--- src/rtl/bitwise_logic_unit_pkg.sv ---
// Shared definitions for the bitwise logic unit: operation encodings and
// the controller state enumeration.
package logic_unit_pkg;

    // Operation select encodings carried on the op port.
    localparam logic [1:0] OP_AND = 2'b00;
    localparam logic [1:0] OP_OR  = 2'b01;
    localparam logic [1:0] OP_XOR = 2'b10;
    localparam logic [1:0] OP_NOR = 2'b11;

    // Controller states.
    typedef enum logic [1:0] {
        ST_IDLE = 2'b00,
        ST_RUN  = 2'b01,
        ST_DONE = 2'b10
    } state_t;

endpackage

--- src/rtl/bitwise_logic_unit_slice.sv ---
// One SLICE-bit wide bitwise operator. The top shares a single instance
// across all slices, steering operand bits in through index muxes.
module logic_slice #(
    parameter int SLICE = 8
) (
    input  logic [SLICE-1:0] a,
    input  logic [SLICE-1:0] b,
    input  logic [1:0]       op,
    output logic [SLICE-1:0] y
);
    import logic_unit_pkg::*;

    // Select the requested bitwise function for this slice.
    always_comb begin
        y = '0;
        case (op)
            OP_AND:  y = a & b;
            OP_OR:   y = a | b;
            OP_XOR:  y = a ^ b;
            OP_NOR:  y = ~(a | b);
            default: y = '0;
        endcase
    end

endmodule

--- src/rtl/bitwise_logic_unit.sv ---
// Multi-cycle bitwise unit (AND/OR/XOR/NOR). Operands are captured on
// start and processed SLICE bits per cycle over WIDTH/SLICE cycles; a
// one-cycle done pulse marks result and zero as valid.
module bitwise_logic_unit #(
    parameter int WIDTH = 32,
    parameter int SLICE = 8
) (
    input  logic             clk,
    input  logic             reset,
    input  logic             start,
    input  logic [1:0]       op,
    input  logic [WIDTH-1:0] value1,
    input  logic [WIDTH-1:0] value2,
    output logic             ready,
    output logic             busy,
    output logic             done,
    output logic [WIDTH-1:0] result,
    output logic             zero
);
    import logic_unit_pkg::*;

    localparam int NSLICE = WIDTH / SLICE;
    localparam int IDXW   = (NSLICE > 1) ? $clog2(NSLICE) : 1;
    localparam logic [IDXW-1:0] IDX_LAST = IDXW'(NSLICE - 1);

    state_t            state_r;
    logic [IDXW-1:0]   idx_r;
    logic [1:0]        op_r;
    logic [WIDTH-1:0]  a_r;
    logic [WIDTH-1:0]  b_r;
    logic [WIDTH-1:0]  result_r;
    logic              zero_r;
    logic              ready_r;
    logic              busy_r;
    logic              done_r;

    logic [31:0]       shamt_s;
    logic [SLICE-1:0]  a_slice_s;
    logic [SLICE-1:0]  b_slice_s;
    logic [SLICE-1:0]  y_s;
    logic [WIDTH-1:0]  result_next_s;
    logic              last_s;

    // Steer the currently indexed slice of each captured operand to the operator.
    always_comb begin
        shamt_s   = 32'(idx_r) * 32'(SLICE);
        a_slice_s = SLICE'(a_r >> shamt_s);
        b_slice_s = SLICE'(b_r >> shamt_s);
        last_s    = (idx_r == IDX_LAST);
    end

    logic_slice #(
        .SLICE (SLICE)
    ) u_slice (
        .a  (a_slice_s),
        .b  (b_slice_s),
        .op (op_r),
        .y  (y_s)
    );

    // Merge the freshly computed slice into the result at the current index.
    always_comb begin
        result_next_s = result_r;
        for (int i = 0; i < NSLICE; i++) begin
            if (idx_r == IDXW'(i)) begin
                result_next_s[i*SLICE +: SLICE] = y_s;
            end else begin
                result_next_s[i*SLICE +: SLICE] = result_r[i*SLICE +: SLICE];
            end
        end
    end

    // Controller: state, slice index, operand capture, result/zero and status flags.
    always_ff @(posedge clk) begin
        if (reset) begin
            state_r  <= ST_IDLE;
            idx_r    <= '0;
            op_r     <= OP_AND;
            a_r      <= '0;
            b_r      <= '0;
            result_r <= '0;
            zero_r   <= 1'b0;
            ready_r  <= 1'b1;
            busy_r   <= 1'b0;
            done_r   <= 1'b0;
        end else begin
            case (state_r)
                ST_IDLE, ST_DONE: begin
                    done_r <= 1'b0;
                    if (start) begin
                        op_r     <= op;
                        a_r      <= value1;
                        b_r      <= value2;
                        result_r <= '0;
                        idx_r    <= '0;
                        state_r  <= ST_RUN;
                        ready_r  <= 1'b0;
                        busy_r   <= 1'b1;
                    end else begin
                        state_r  <= ST_IDLE;
                        ready_r  <= 1'b1;
                        busy_r   <= 1'b0;
                    end
                end
                ST_RUN: begin
                    result_r <= result_next_s;
                    if (last_s) begin
                        zero_r  <= (result_next_s == '0);
                        state_r <= ST_DONE;
                        done_r  <= 1'b1;
                        ready_r <= 1'b1;
                        busy_r  <= 1'b0;
                    end else begin
                        idx_r   <= idx_r + 1'b1;
                        state_r <= ST_RUN;
                        done_r  <= 1'b0;
                        ready_r <= 1'b0;
                        busy_r  <= 1'b1;
                    end
                end
                default: begin
                    state_r <= ST_IDLE;
                    idx_r   <= '0;
                    done_r  <= 1'b0;
                    ready_r <= 1'b1;
                    busy_r  <= 1'b0;
                end
            endcase
        end
    end

    assign ready  = ready_r;
    assign busy   = busy_r;
    assign done   = done_r;
    assign result = result_r;
    assign zero   = zero_r;

endmodule

--- config.mk ---
export PLATFORM = ihp-sg13g2
export DESIGN_NAME = bitwise_logic_unit
export DESIGN_NICKNAME = d
export VERILOG_FILES = /design/src/rtl/bitwise_logic_unit_pkg.sv /design/src/rtl/bitwise_logic_unit_slice.sv /design/src/rtl/bitwise_logic_unit.sv
export SDC_FILE = /design/constraint.sdc
export NUM_CORES = 1
export LEC_CHECK = 0
export ABC_AREA = 1
export BUFFER_PORTS_ARGS = -buffer_cell sg13g2_buf_2
export CAP_MARGIN = 5
export CORE_AREA = 20 20 177 141
export DETAILED_ROUTE_END_ITERATION = 10
export DIE_AREA = 0 0 197 161
export GPL_ROUTABILITY_DRIVEN = 1
export PLACE_DENSITY = 0.83
export SETUP_SLACK_MARGIN = 0.3
export SYNTH_ARGS = -nofsm -noshare
export SYNTH_HDL_FRONTEND = slang
export SYNTH_HIERARCHICAL = 1
export SYNTH_SLANG_ARGS = --single-unit
--- constraint.sdc ---
create_clock -name clk -period 2.45 [get_ports clk]
set_input_delay 0.1225 -clock clk [delete_from_list [all_inputs] [get_ports clk]]
set_output_delay 0.1225 -clock clk [all_outputs]
set_load 0.02 [all_outputs]
==> results_dict.tcl, run 1 <==
set metrics [dict create \
    metal2_length_um 13020 \
    fp.dieArea_mm2 0.03172 \
    worstSkewPairLatency_ns 0.30 \
    muxShareOfSynthArea 0 \
    multi_input_area_mm2 0.004545 \
    yosysWarnings 4 \
    crit_type "flip-flop to flip-flop" \
    p_leak_nw 366.0 \
    cts_max_level 4 \
    ys_seq_area_frac 0.4704 \
    ir_worst_vdd_mv 4.982 \
    ff_latch_area_mm2 0.005146 \
    clkPwrFrac 0.334 \
    netlist_area_mm2 0.01094 \
    worst_setup_path_start_kind "flip-flop" \
    rr_endpoint "zero$_SDFFE_PP0P_" \
    drtAntennaViolNets 0 \
    worstMarginPinSlew_ns 0.4523 \
    wl_per_cell_um 23.56 \
    die_w_um 197 \
    io_buffers 104 \
    setup_viol 0 \
    dr.pass1.iters 5 \
    die_y_um 161 \
    dr.max_layer_used "Metal5" \
    setup_tns_ns 0 \
    utilization 0.7725 \
    cts.sinks 105 \
    reg2reg_depth 21 \
    hold_viol_final 0 \
    cp_max_fo 8 \
    grt_pass1_vias 5936 \
    endpoint_kind "flip-flop" \
    timing.hold.ws_ns 0.01130 \
    p_sw_mw 0.8425 \
    grt_pass1_wl_um 38870 \
    finalCritPeriodShare 0.8233 \
    min_to "b_r[9]$_SDFFE_PP0P_" \
    fanout_violations 1 \
    tap_cells 0 \
    yosys.area_share.simple 0.2291 \
    report.final.slew_viol_count 0 \
    cts_root_buffer "buf_8" \
    pre_cts_ws_ns 0.2700 \
    post-route-min-period_ns 2.017 \
    powerDensity_mw_per_mm2 315.4 \
    grt_antenna_before_repair 0 \
    finalNetCount 1132 \
    hold_class "primary input to flip-flop" \
    maxCapViolCount 0 \
    violations "fanout limit" \
    path_clk_slew_ns 0.03 \
    required_ns 2.63 \
    track_usage 0.1059 \
    synth_cells 756 \
    switching_share 0.1886 \
    place_congestion 0.5250 \
    yosysUniqueCellTypes 23 \
    row_count 31 \
    synth_comb_area_leader "simple AND/OR/NAND/NOR gates" \
    wl_metal4_um 1224 \
    cts-buffers-inserted 17 \
    slew_headroom 0.8196 \
    r2r-start "idx_r[0]$_SDFFE_PP0P_" \
    drive_above_1_share 0.2013 \
    maxClockFrequency_ghz 0.4958 \
    setup_ws_ns 0.4329 \
    placed_cells 987 \
    syn_avg_cell_area_um2 14.47 \
    dp_hpwl_um 18120 \
    cts_buffer_depth 2 \
    drt_iter0_markers 372 \
    whs_path_depth 3 \
    rsz0062_at_grt "no" \
    final_common_cell "nand2_1" \
    fill_cells 793 \
    pwr-share-seq 0.553 \
    p_comb_frac 0.113 \
    grt_max_degree 17 \
    synth-xor-area-share 0 \
    start_util 0.5965 \
    p_int_mw 3.625 \
    drc_errors 0 \
    core_area_mm2 0.01834 \
    status "complete, but fails checks" \
    synth_compound_area_frac 0.1850 \
    worstPathArrival_ns 2.19 \
    grt-ovfl-total 0 \
    worstHoldStart "value2[9]" \
    fin_cells 1068 \
    layout_common_cells "176 x nand2_1, 110 x buf_2, 109 x a21oi_1" \
    viasPerCell 5.581 \
    wl_metal3_um 10830 \
    antennaDiodeCount 0 \
    vias 5961 \
    finalClockSkew_ns 0.004305 \
    wl_um 25170 \
    synth_seq_cells 105 \
    rrSetupSlack_ns 0.43 \
    syn_to_final_growth_pct 29.51 \
    cts_tree "done" \
    io_pins 105 \
]
[final cells by class]
class	instances	area share
Clock buffer	17	0.05290
Sequential cell	105	0.3633
Multi-Input combinational cell	514	0.3209
Inverter	85	0.03561
Tie cell	105	0.05380
Clock inverter	7	0.002690
Timing Repair Buffer	235	0.1709
[cells by family after synthesis]
logic type | after synthesis
AO/OA/AOI/OAI | 217
buffers and inverters | 136
flip-flops | 105
other | 1
AND/OR/NAND/NOR | 297
[routing by layer]
layer | vias to the layer above | GRT usage
Metal4 | 10 | 0.001547
Metal2 | 2665 | 0.2696
Metal5 | - | 0
Metal1 | 3038 | -
Metal3 | 248 | 0.1649
[worst max-delay path by stage]
| stage | startpoint | endpoint | slack, ns | cells past startpoint |
|---|---|---|---|---|
| after global routing | idx_r[1]$_SDFFE_PP0P_ | zero$_SDFFE_PP0P_ | 0.30 | 19 |
| final | idx_r[0]$_SDFFE_PP0P_ | zero$_SDFFE_PP0P_ | 0.43 | 21 |
| after floorplan | idx_r[0]$_SDFFE_PP0P_ | zero$_SDFFE_PP0P_ | 0.78 | 19 |
| after CTS | idx_r[0]$_SDFFE_PP0P_ | zero$_SDFFE_PP0P_ | 0.35 | 21 |
| after detailed placement | idx_r[0]$_SDFFE_PP0P_ | zero$_SDFFE_PP0P_ | 0.27 | 19 |
| after global placement | idx_r[0]$_SDFFE_PP0P_ | zero$_SDFFE_PP0P_ | 0.34 | 19 |
[registers in the layout, summed over array words and instances (netlist names)]
name     cells
idx_r        2
a_r         32
result      32
done         1
b_r         32
zero         1
op_r         2
ready        1
state_r      2
[Yosys cell counts, drive strengths merged]
| master | n | area share |
|---|---|---|
| nand2 | 225 | 0.17 |
| a21oi | 109 | 0.090 |
| dfrbpq | 105 | 0.47 |
| inv | 85 | 0.046 |
| o21ai | 77 | 0.064 |
| buf | 51 | 0.069 |
| nor2 | 38 | 0.033 |
| a22oi | 31 | 0.031 |
| nor2b | 20 | 0.019 |
| nand3 | 12 | 0.010 |
| nand3b | 1 | 0.0012 |
| nand4 | 1 | 0.0010 |
| tiehi | 1 | 0.00066 |
[worst max-delay path: stages (launching register included)]
cell and delay [ns]:
dfrbpq_2 0.28, buf_2 0.14, nand2_2 0.08, inv_4 0.06, buf_2 0.13, buf_2 0.14
a22oi_1 0.08, nand2_1 0.08, inv_1 0.06, nand2_2 0.04, nand2_1 0.05, nand2_1 0.04
nor2b_1 0.06, nand3_1 0.06, nand2_1 0.09, nor2_1 0.10, nand2_1 0.11, nor2_2 0.08
nand2_2 0.06, nor2_2 0.07, nor2b_2 0.04, nor2b_2 0.04
[power groups by stage]
stage / registers, mW / clock network [mW] / logic [mW]
after floorplan: 2.48 / 0 / 0.335
after global placement: 2.49 / 0 / 0.411
after detailed placement: 2.49 / 0 / 0.420
after CTS: 2.47 / 1.50 / 0.480
after global routing: 2.48 / 1.56 / 0.554
final: 2.47 / 1.49 / 0.504
[through the flow]
stage	cell area (um^2)	power [mW]
after floorplan	11690	2.812
after global placement	12430	2.900
after detailed placement	12430	2.910
after CTS	14120	4.452
after global routing	14170	4.594
final	14170	4.467
[timing repair]
item / CTS / global route
setup buffers: 0 / 2
hold buffers: 55 / 0
setup endpoints to repair: 1 / 1
pin swaps: 0 / 1
gates resized for setup: 2 / 6
endpoints found under the hold margin: 55 / 0
Note: power is estimated with default switching activity, not from simulation.
==> run 2: changes to the inputs <==
--- a/config.mk
+++ b/config.mk
@@ -8,11 +8,11 @@
 export ABC_AREA = 1
 export BUFFER_PORTS_ARGS = -buffer_cell sg13g2_buf_2
 export CAP_MARGIN = 5
-export CORE_AREA = 20 20 177 141
+export CORE_AREA = 20 20 189 150
 export DETAILED_ROUTE_END_ITERATION = 10
-export DIE_AREA = 0 0 197 161
+export DIE_AREA = 0 0 209 170
 export GPL_ROUTABILITY_DRIVEN = 1
-export PLACE_DENSITY = 0.83
+export PLACE_DENSITY = 0.76
 export SETUP_SLACK_MARGIN = 0.3
 export SYNTH_ARGS = -nofsm -noshare
 export SYNTH_HDL_FRONTEND = slang
==> constraint.sdc (replaced) <==
create_clock -name clk -period 1.74 [get_ports clk]
set_input_delay 0.087 -clock clk [delete_from_list [all_inputs] [get_ports clk]]
set_output_delay 0.087 -clock clk [all_outputs]
set_load 0.02 [all_outputs]
==> results_dict.tcl, run 2 (synthesized netlist as in run 1, its figures left out) <==
set metrics [dict create \
    fp.dieArea_mm2 0.03553 \
    worst_setup_path_start_kind "flip-flop" \
    ir_worst_vdd_mv 9.044 \
    rr_endpoint "zero$_SDFFE_PP0P_" \
    timing.hold.ws_ns 0.05277 \
    endpoint_kind "flip-flop" \
    grt_max_degree 17 \
    wl_um 25600 \
    path_clk_slew_ns 0.03 \
    setup_tns_ns -0.02619 \
    cp_max_fo 8 \
    start_util 0.5204 \
    finalNetCount 1173 \
    io_pins 105 \
    drive_above_1_share 0.2972 \
    die_y_um 170 \
    worst-path-buf-inv 5 \
    worstSkewPairLatency_ns 0.30 \
    hold_class "primary input to flip-flop" \
    final_common_cell "nand2_2" \
    core_area_mm2 0.02102 \
    fill_cells 960 \
    drtAntennaViolNets 0 \
    crit_path_cell_trace "buf_8 > inv_16 > nor2_2 > buf_8 > buf_16 > buf_1 > a22oi_1 > nand2_2 > a21oi_1 > nand2_1 > nor2b_2 > nand2_2 > nand2_2 > nor2_2 > nand2_1 > nor2_2 > nand2_2 > nor2_2 > nor2b_2 > nor2b_2" \
    drc_errors 0 \
    critPathCapture "zero$_SDFFE_PP0P_" \
    slew_headroom 0.8933 \
    cp-startpoint "idx_r[0]$_SDFFE_PP0P_" \
    maxClockFrequency_ghz 0.5662 \
    die_w_um 209 \
    pre_cts_ws_ns -0.01422 \
    crit_type "flip-flop to flip-flop" \
    r2r-start "idx_r[0]$_SDFFE_PP0P_" \
    place_congestion 0.5265 \
    cts_tree "done" \
    critPathMaxStageDelay_ns 0.20 \
    grt_pass1_vias 6077 \
    io_buffers 104 \
    post-route-min-period_ns 1.766 \
    layout_common_cells "124 x nand2_2, 110 x buf_2, 105 x tiehi" \
    cts_max_level 4 \
    wl_metal4_um 798 \
    reg2reg_depth 20 \
    report.final.slew_viol_count 0 \
    grt_pass1_wl_um 39870 \
    cts_buffer_depth 2 \
    row_count 33 \
    critical-path-slowest-cell "dfrbpq_2" \
    antennaDiodeCount 0 \
    ff_latch_area_mm2 0.005147 \
    vias 5948 \
    wl_per_cell_um 22.92 \
    dp_hpwl_um 18680 \
    status "complete, but fails checks" \
    worstPathArrival_ns 1.94 \
    cp.depth 20 \
    cts_root_buffer "buf_8" \
    hold_viol_final 0 \
    cts-buffers-inserted 17 \
    dr.pass1.iters 4 \
    wl_metal3_um 11660 \
    finalCritPeriodShare 1.015 \
    powerDensity_mw_per_mm2 423.1 \
    tap_cells 0 \
    cp_top_family "simple AND/OR/NAND/NOR gates" \
    rsz0062_at_grt "yes" \
    cts.sinks 105 \
    grt_antenna_before_repair 0 \
    setup_viol 1 \
    metal2_length_um 13110 \
    fanout_violations 1 \
    viasPerCell 5.325 \
    syn_to_final_growth_pct 39.38 \
    worstMarginPinSlew_ns 0.2676 \
    multi_input_area_mm2 0.004952 \
    finalClockSkew_ns 0.003585 \
    grt-ovfl-total 0 \
    drt_iter0_markers 273 \
    p_leak_nw 483.2 \
    setup_ws_ns -0.02619 \
    required_ns 1.92 \
    track_usage 0.09700 \
    rrSetupSlack_ns -0.03 \
    maxCapViolCount 0 \
    violations "fanout limit, setup timing" \
]
run 2: changes by cell type in the layout (fill, tap and decap cells not counted), sizes merged:
cell,change
dlygate4sd3,+12
buf,+37
run 2: per-stage QoR:
step / total power, mW / instance area (um^2) / cells / util
after floorplan: 3.975 / 11800 / 860 / -
after global placement: 4.102 / 12590 / 994 / 0.5992
after detailed placement: 4.119 / 12590 / 994 / 0.5992
after CTS: 6.430 / 14930 / 1112 / 0.7105
after global routing: 6.643 / 15240 / 1117 / 0.7254
final: 6.450 / 15240 / 1117 / 0.7254
run 2: report_power, final:
| part | switching, mW | total [mW] | internal, mW |
|---|---|---|---|
| Combinational | 0.447 | 0.803 | 0.356 |
| Sequential | 0.0600 | 3.48 | 3.42 |
| Clock | 0.727 | 2.17 | 1.44 |
| Total | 1.23 | 6.45 | 5.22 |
run 2: how the worst min path moves through the flow:
stage / depth (start not counted) / start / slack (ns) / end
after detailed placement: 3 / value2[31] / 0.25 / b_r[31]$_SDFFE_PP0P_
after CTS: 3 / start / 0.04 / idx_r[1]$_SDFFE_PP0P_
final: 3 / start / 0.05 / idx_r[1]$_SDFFE_PP0P_
after global placement: 3 / value1[17] / 0.25 / a_r[17]$_SDFFE_PP0P_
after global routing: 3 / start / 0.04 / idx_r[1]$_SDFFE_PP0P_
after floorplan: 2 / value2[0] / 0.19 / b_r[0]$_SDFFE_PP0P_
run 2: layout make-up:
type	instances	share of cell area
flip-flops and latches	105	0.3377
clock buffers	25	0.05296
inverters	85	0.03368
tie cells	105	0.04999
multi-input cells	514	0.3248
repair buffers	276	0.1984
clock inverters	7	0.002499
run 2: metal layers:
metal   share of wire  up-vias  GRT usage
Metal4          0.031        2          0
Metal2           0.51     2682     0.2402
Metal1              -     3129          -
Metal5         0.0015        -          0
Metal3           0.46      135     0.1580
run 2: repair_timing:
action                                  in CTS  in global routing
resized for setup                           44                 69
hold endpoints to repair                    70                  0
setup buffers                               19                  5
pin swaps                                   29                 36
hold buffers                                67                  0
endpoints found under the setup margin      33                 33
run 2: worst reg2reg max path, stage by stage, from the launching register on:
cell and delay [ns]:
dfrbpq_2 0.20, buf_8 0.09, inv_16 0.02, nor2_2 0.03
buf_8 0.09, buf_16 0.08, buf_1 0.07, a22oi_1 0.10
nand2_2 0.09, a21oi_1 0.08, nand2_1 0.07, nor2b_2 0.14
nand2_2 0.06, nand2_2 0.07, nor2_2 0.06, nand2_1 0.07
nor2_2 0.07, nand2_2 0.09, nor2_2 0.08, nor2b_2 0.04
nor2b_2 0.04
==> run 3: changes to the inputs <==
--- a/config.mk
+++ b/config.mk
@@ -12,6 +12,7 @@
 export DETAILED_ROUTE_END_ITERATION = 10
 export DIE_AREA = 0 0 209 170
 export GPL_ROUTABILITY_DRIVEN = 1
+export GPL_TIMING_DRIVEN = 0
 export PLACE_DENSITY = 0.76
 export SETUP_SLACK_MARGIN = 0.3
 export SYNTH_ARGS = -nofsm -noshare
==> results_dict.tcl, run 3 (synthesized netlist as in run 1, its figures left out) <==
set metrics [dict create \
    violations "fanout limit, setup timing" \
    drive_above_1_share 0.3203 \
    cts_buffer_depth 2 \
    worstMarginPinSlew_ns 0.2548 \
    drc_errors 0 \
    cts_root_buffer "buf_8" \
    critical-path-slowest-cell "dfrbpq_2" \
    layout_common_cells "126 x nand2_2, 125 x buf_2, 113 x buf_1" \
    dp_hpwl_um 20280 \
    drtAntennaViolNets 0 \
    pre_cts_ws_ns -0.7656 \
    post-route-min-period_ns 2.178 \
    syn_to_final_growth_pct 51.23 \
    viasPerCell 5.460 \
    wl_per_cell_um 25.46 \
    critPathMaxStageDelay_ns 0.24 \
    powerDensity_mw_per_mm2 403.4 \
    dr.pass1.iters 5 \
    worstSkewPairLatency_ns 0.30 \
    grt_max_degree 17 \
    cts_tree "done" \
    cts.sinks 105 \
    worst_setup_path_start_kind "flip-flop" \
    hold_viol_final 0 \
    grt_antenna_before_repair 0 \
    final_common_cell "nand2_2" \
    required_ns 1.92 \
    antennaDiodeCount 0 \
    finalClockSkew_ns 0.003036 \
    die_y_um 170 \
    fill_cells 825 \
    track_usage 0.1082 \
    setup_ws_ns -0.4384 \
    crit_type "flip-flop to flip-flop" \
    fanout_violations 1 \
    slew_headroom 0.8984 \
    vias 6427 \
    dr.max_layer_used "Metal5" \
    wl_metal4_um 1904 \
    setup_viol 28 \
    p_leak_nw 445.1 \
    place_congestion 0.5257 \
    status "complete, but fails checks" \
    maxClockFrequency_ghz 0.4591 \
    path_clk_slew_ns 0.03 \
    cts_max_level 4 \
    ir_worst_vdd_mv 7.180 \
    maxCapViolCount 0 \
    final_area_mm2 0.01654 \
    wl_um 29970 \
    drt_iter0_markers 372 \
    worstPathArrival_ns 2.36 \
    core_area_mm2 0.02102 \
    row_count 33 \
    finalNetCount 1233 \
    start_util 0.5204 \
    report.final.slew_viol_count 0 \
    cts-buffers-inserted 17 \
    place_area_mm2 0.01309 \
    fp.dieArea_mm2 0.03553 \
    metal2_length_um 14430 \
    hold_class "primary input to flip-flop" \
    grt_pass1_wl_um 43800 \
    grt_pass1_vias 6472 \
    cp_max_fo 4 \
    endpoint_kind "flip-flop" \
    io_pins 105 \
    grt-ovfl-total 0 \
    cp_common_cell "buf_1" \
    wl_metal3_um 13530 \
    rsz0062_at_grt "yes" \
    tap_cells 0 \
    die_w_um 209 \
    io_buffers 104 \
    finalCritPeriodShare 1.252 \
]
[run 3: through the flow]
step / util / TNS [ns] / total power, mW / hold slack (ns) / instances
after global routing: 0.7870 / -7.633 / 6.859 / 0.003476 / 1177
after global placement: 0.6062 / -0.2802 / 4.174 / 0.2514 / 964
final: 0.7870 / -4.222 / 6.673 / 0.02263 / 1177
after CTS: 0.7590 / -1.410 / 6.593 / 0.005768 / 1143
after detailed placement: 0.6228 / -16.71 / 4.219 / 0.2530 / 1012
after floorplan: - / 0 / 3.975 / 0.1864 / 860
[run 3: cell type report]
cell class / instances / area (um^2) / share of cell area
Tie cell: 105 / 762.0 / 0.04607
Inverter: 85 / 529.8 / 0.03203
Clock inverter: 7 / 38.10 / 0.002304
Multi-Input combinational cell: 514 / 4948 / 0.2991
Timing Repair Buffer: 285 / 3427 / 0.2072
Buffer: 51 / 880.0 / 0.05320
Clock buffer: 25 / 807.4 / 0.04882
Sequential cell: 105 / 5147 / 0.3112
[run 3: worst paths after layout]
| path | cells past startpoint | end | slack (ns) | start |
|---|---|---|---|---|
| setup / recovery | 27 | zero$_SDFFE_PP0P_ | -0.44 | idx_r[1]$_SDFFE_PP0P_ |
| hold / removal | 3 | result[11]$_SDFFE_PP0P_ | 0.02 | reset |
| setup reg to reg | 27 | zero$_SDFFE_PP0P_ | -0.44 | idx_r[1]$_SDFFE_PP0P_ |
| hold reg to reg | 2 | result[2]$_SDFFE_PP0P_ | 0.32 | result[2]$_SDFFE_PP0P_ |
[run 3: critical path: cells and delay by family (launching register included)]
kind,cells,cell delay [ns]
buffers and inverters,17,1.25
and+or+nand+nor,10,0.57
DFF,1,0.24
[run 3: routing by layer]
| metal | global-route usage | up-vias |
|---|---|---|
| Metal1 | - | 3256 |
| Metal2 | 0.2592 | 2859 |
| Metal3 | 0.1798 | 302 |
| Metal4 | 0.004080 | 10 |
| Metal5 | 0 | - |
[run 3: timing repair]
item / CTS / global route
hold endpoints to repair: 66 / 0
pin swaps: 60 / 58
setup buffers: 33 / 34
hold buffers: 66 / 0
endpoints found under the setup margin: 35 / 35
resized for setup: 99 / 70
[run 3: where the power goes]
group          switching, mW  total [mW]  internal (mW)
Clock                  0.739        2.18           1.44
Combinational          0.519        1.02          0.496
Sequential            0.0597        3.48           3.42
Total                   1.32        6.67           5.35
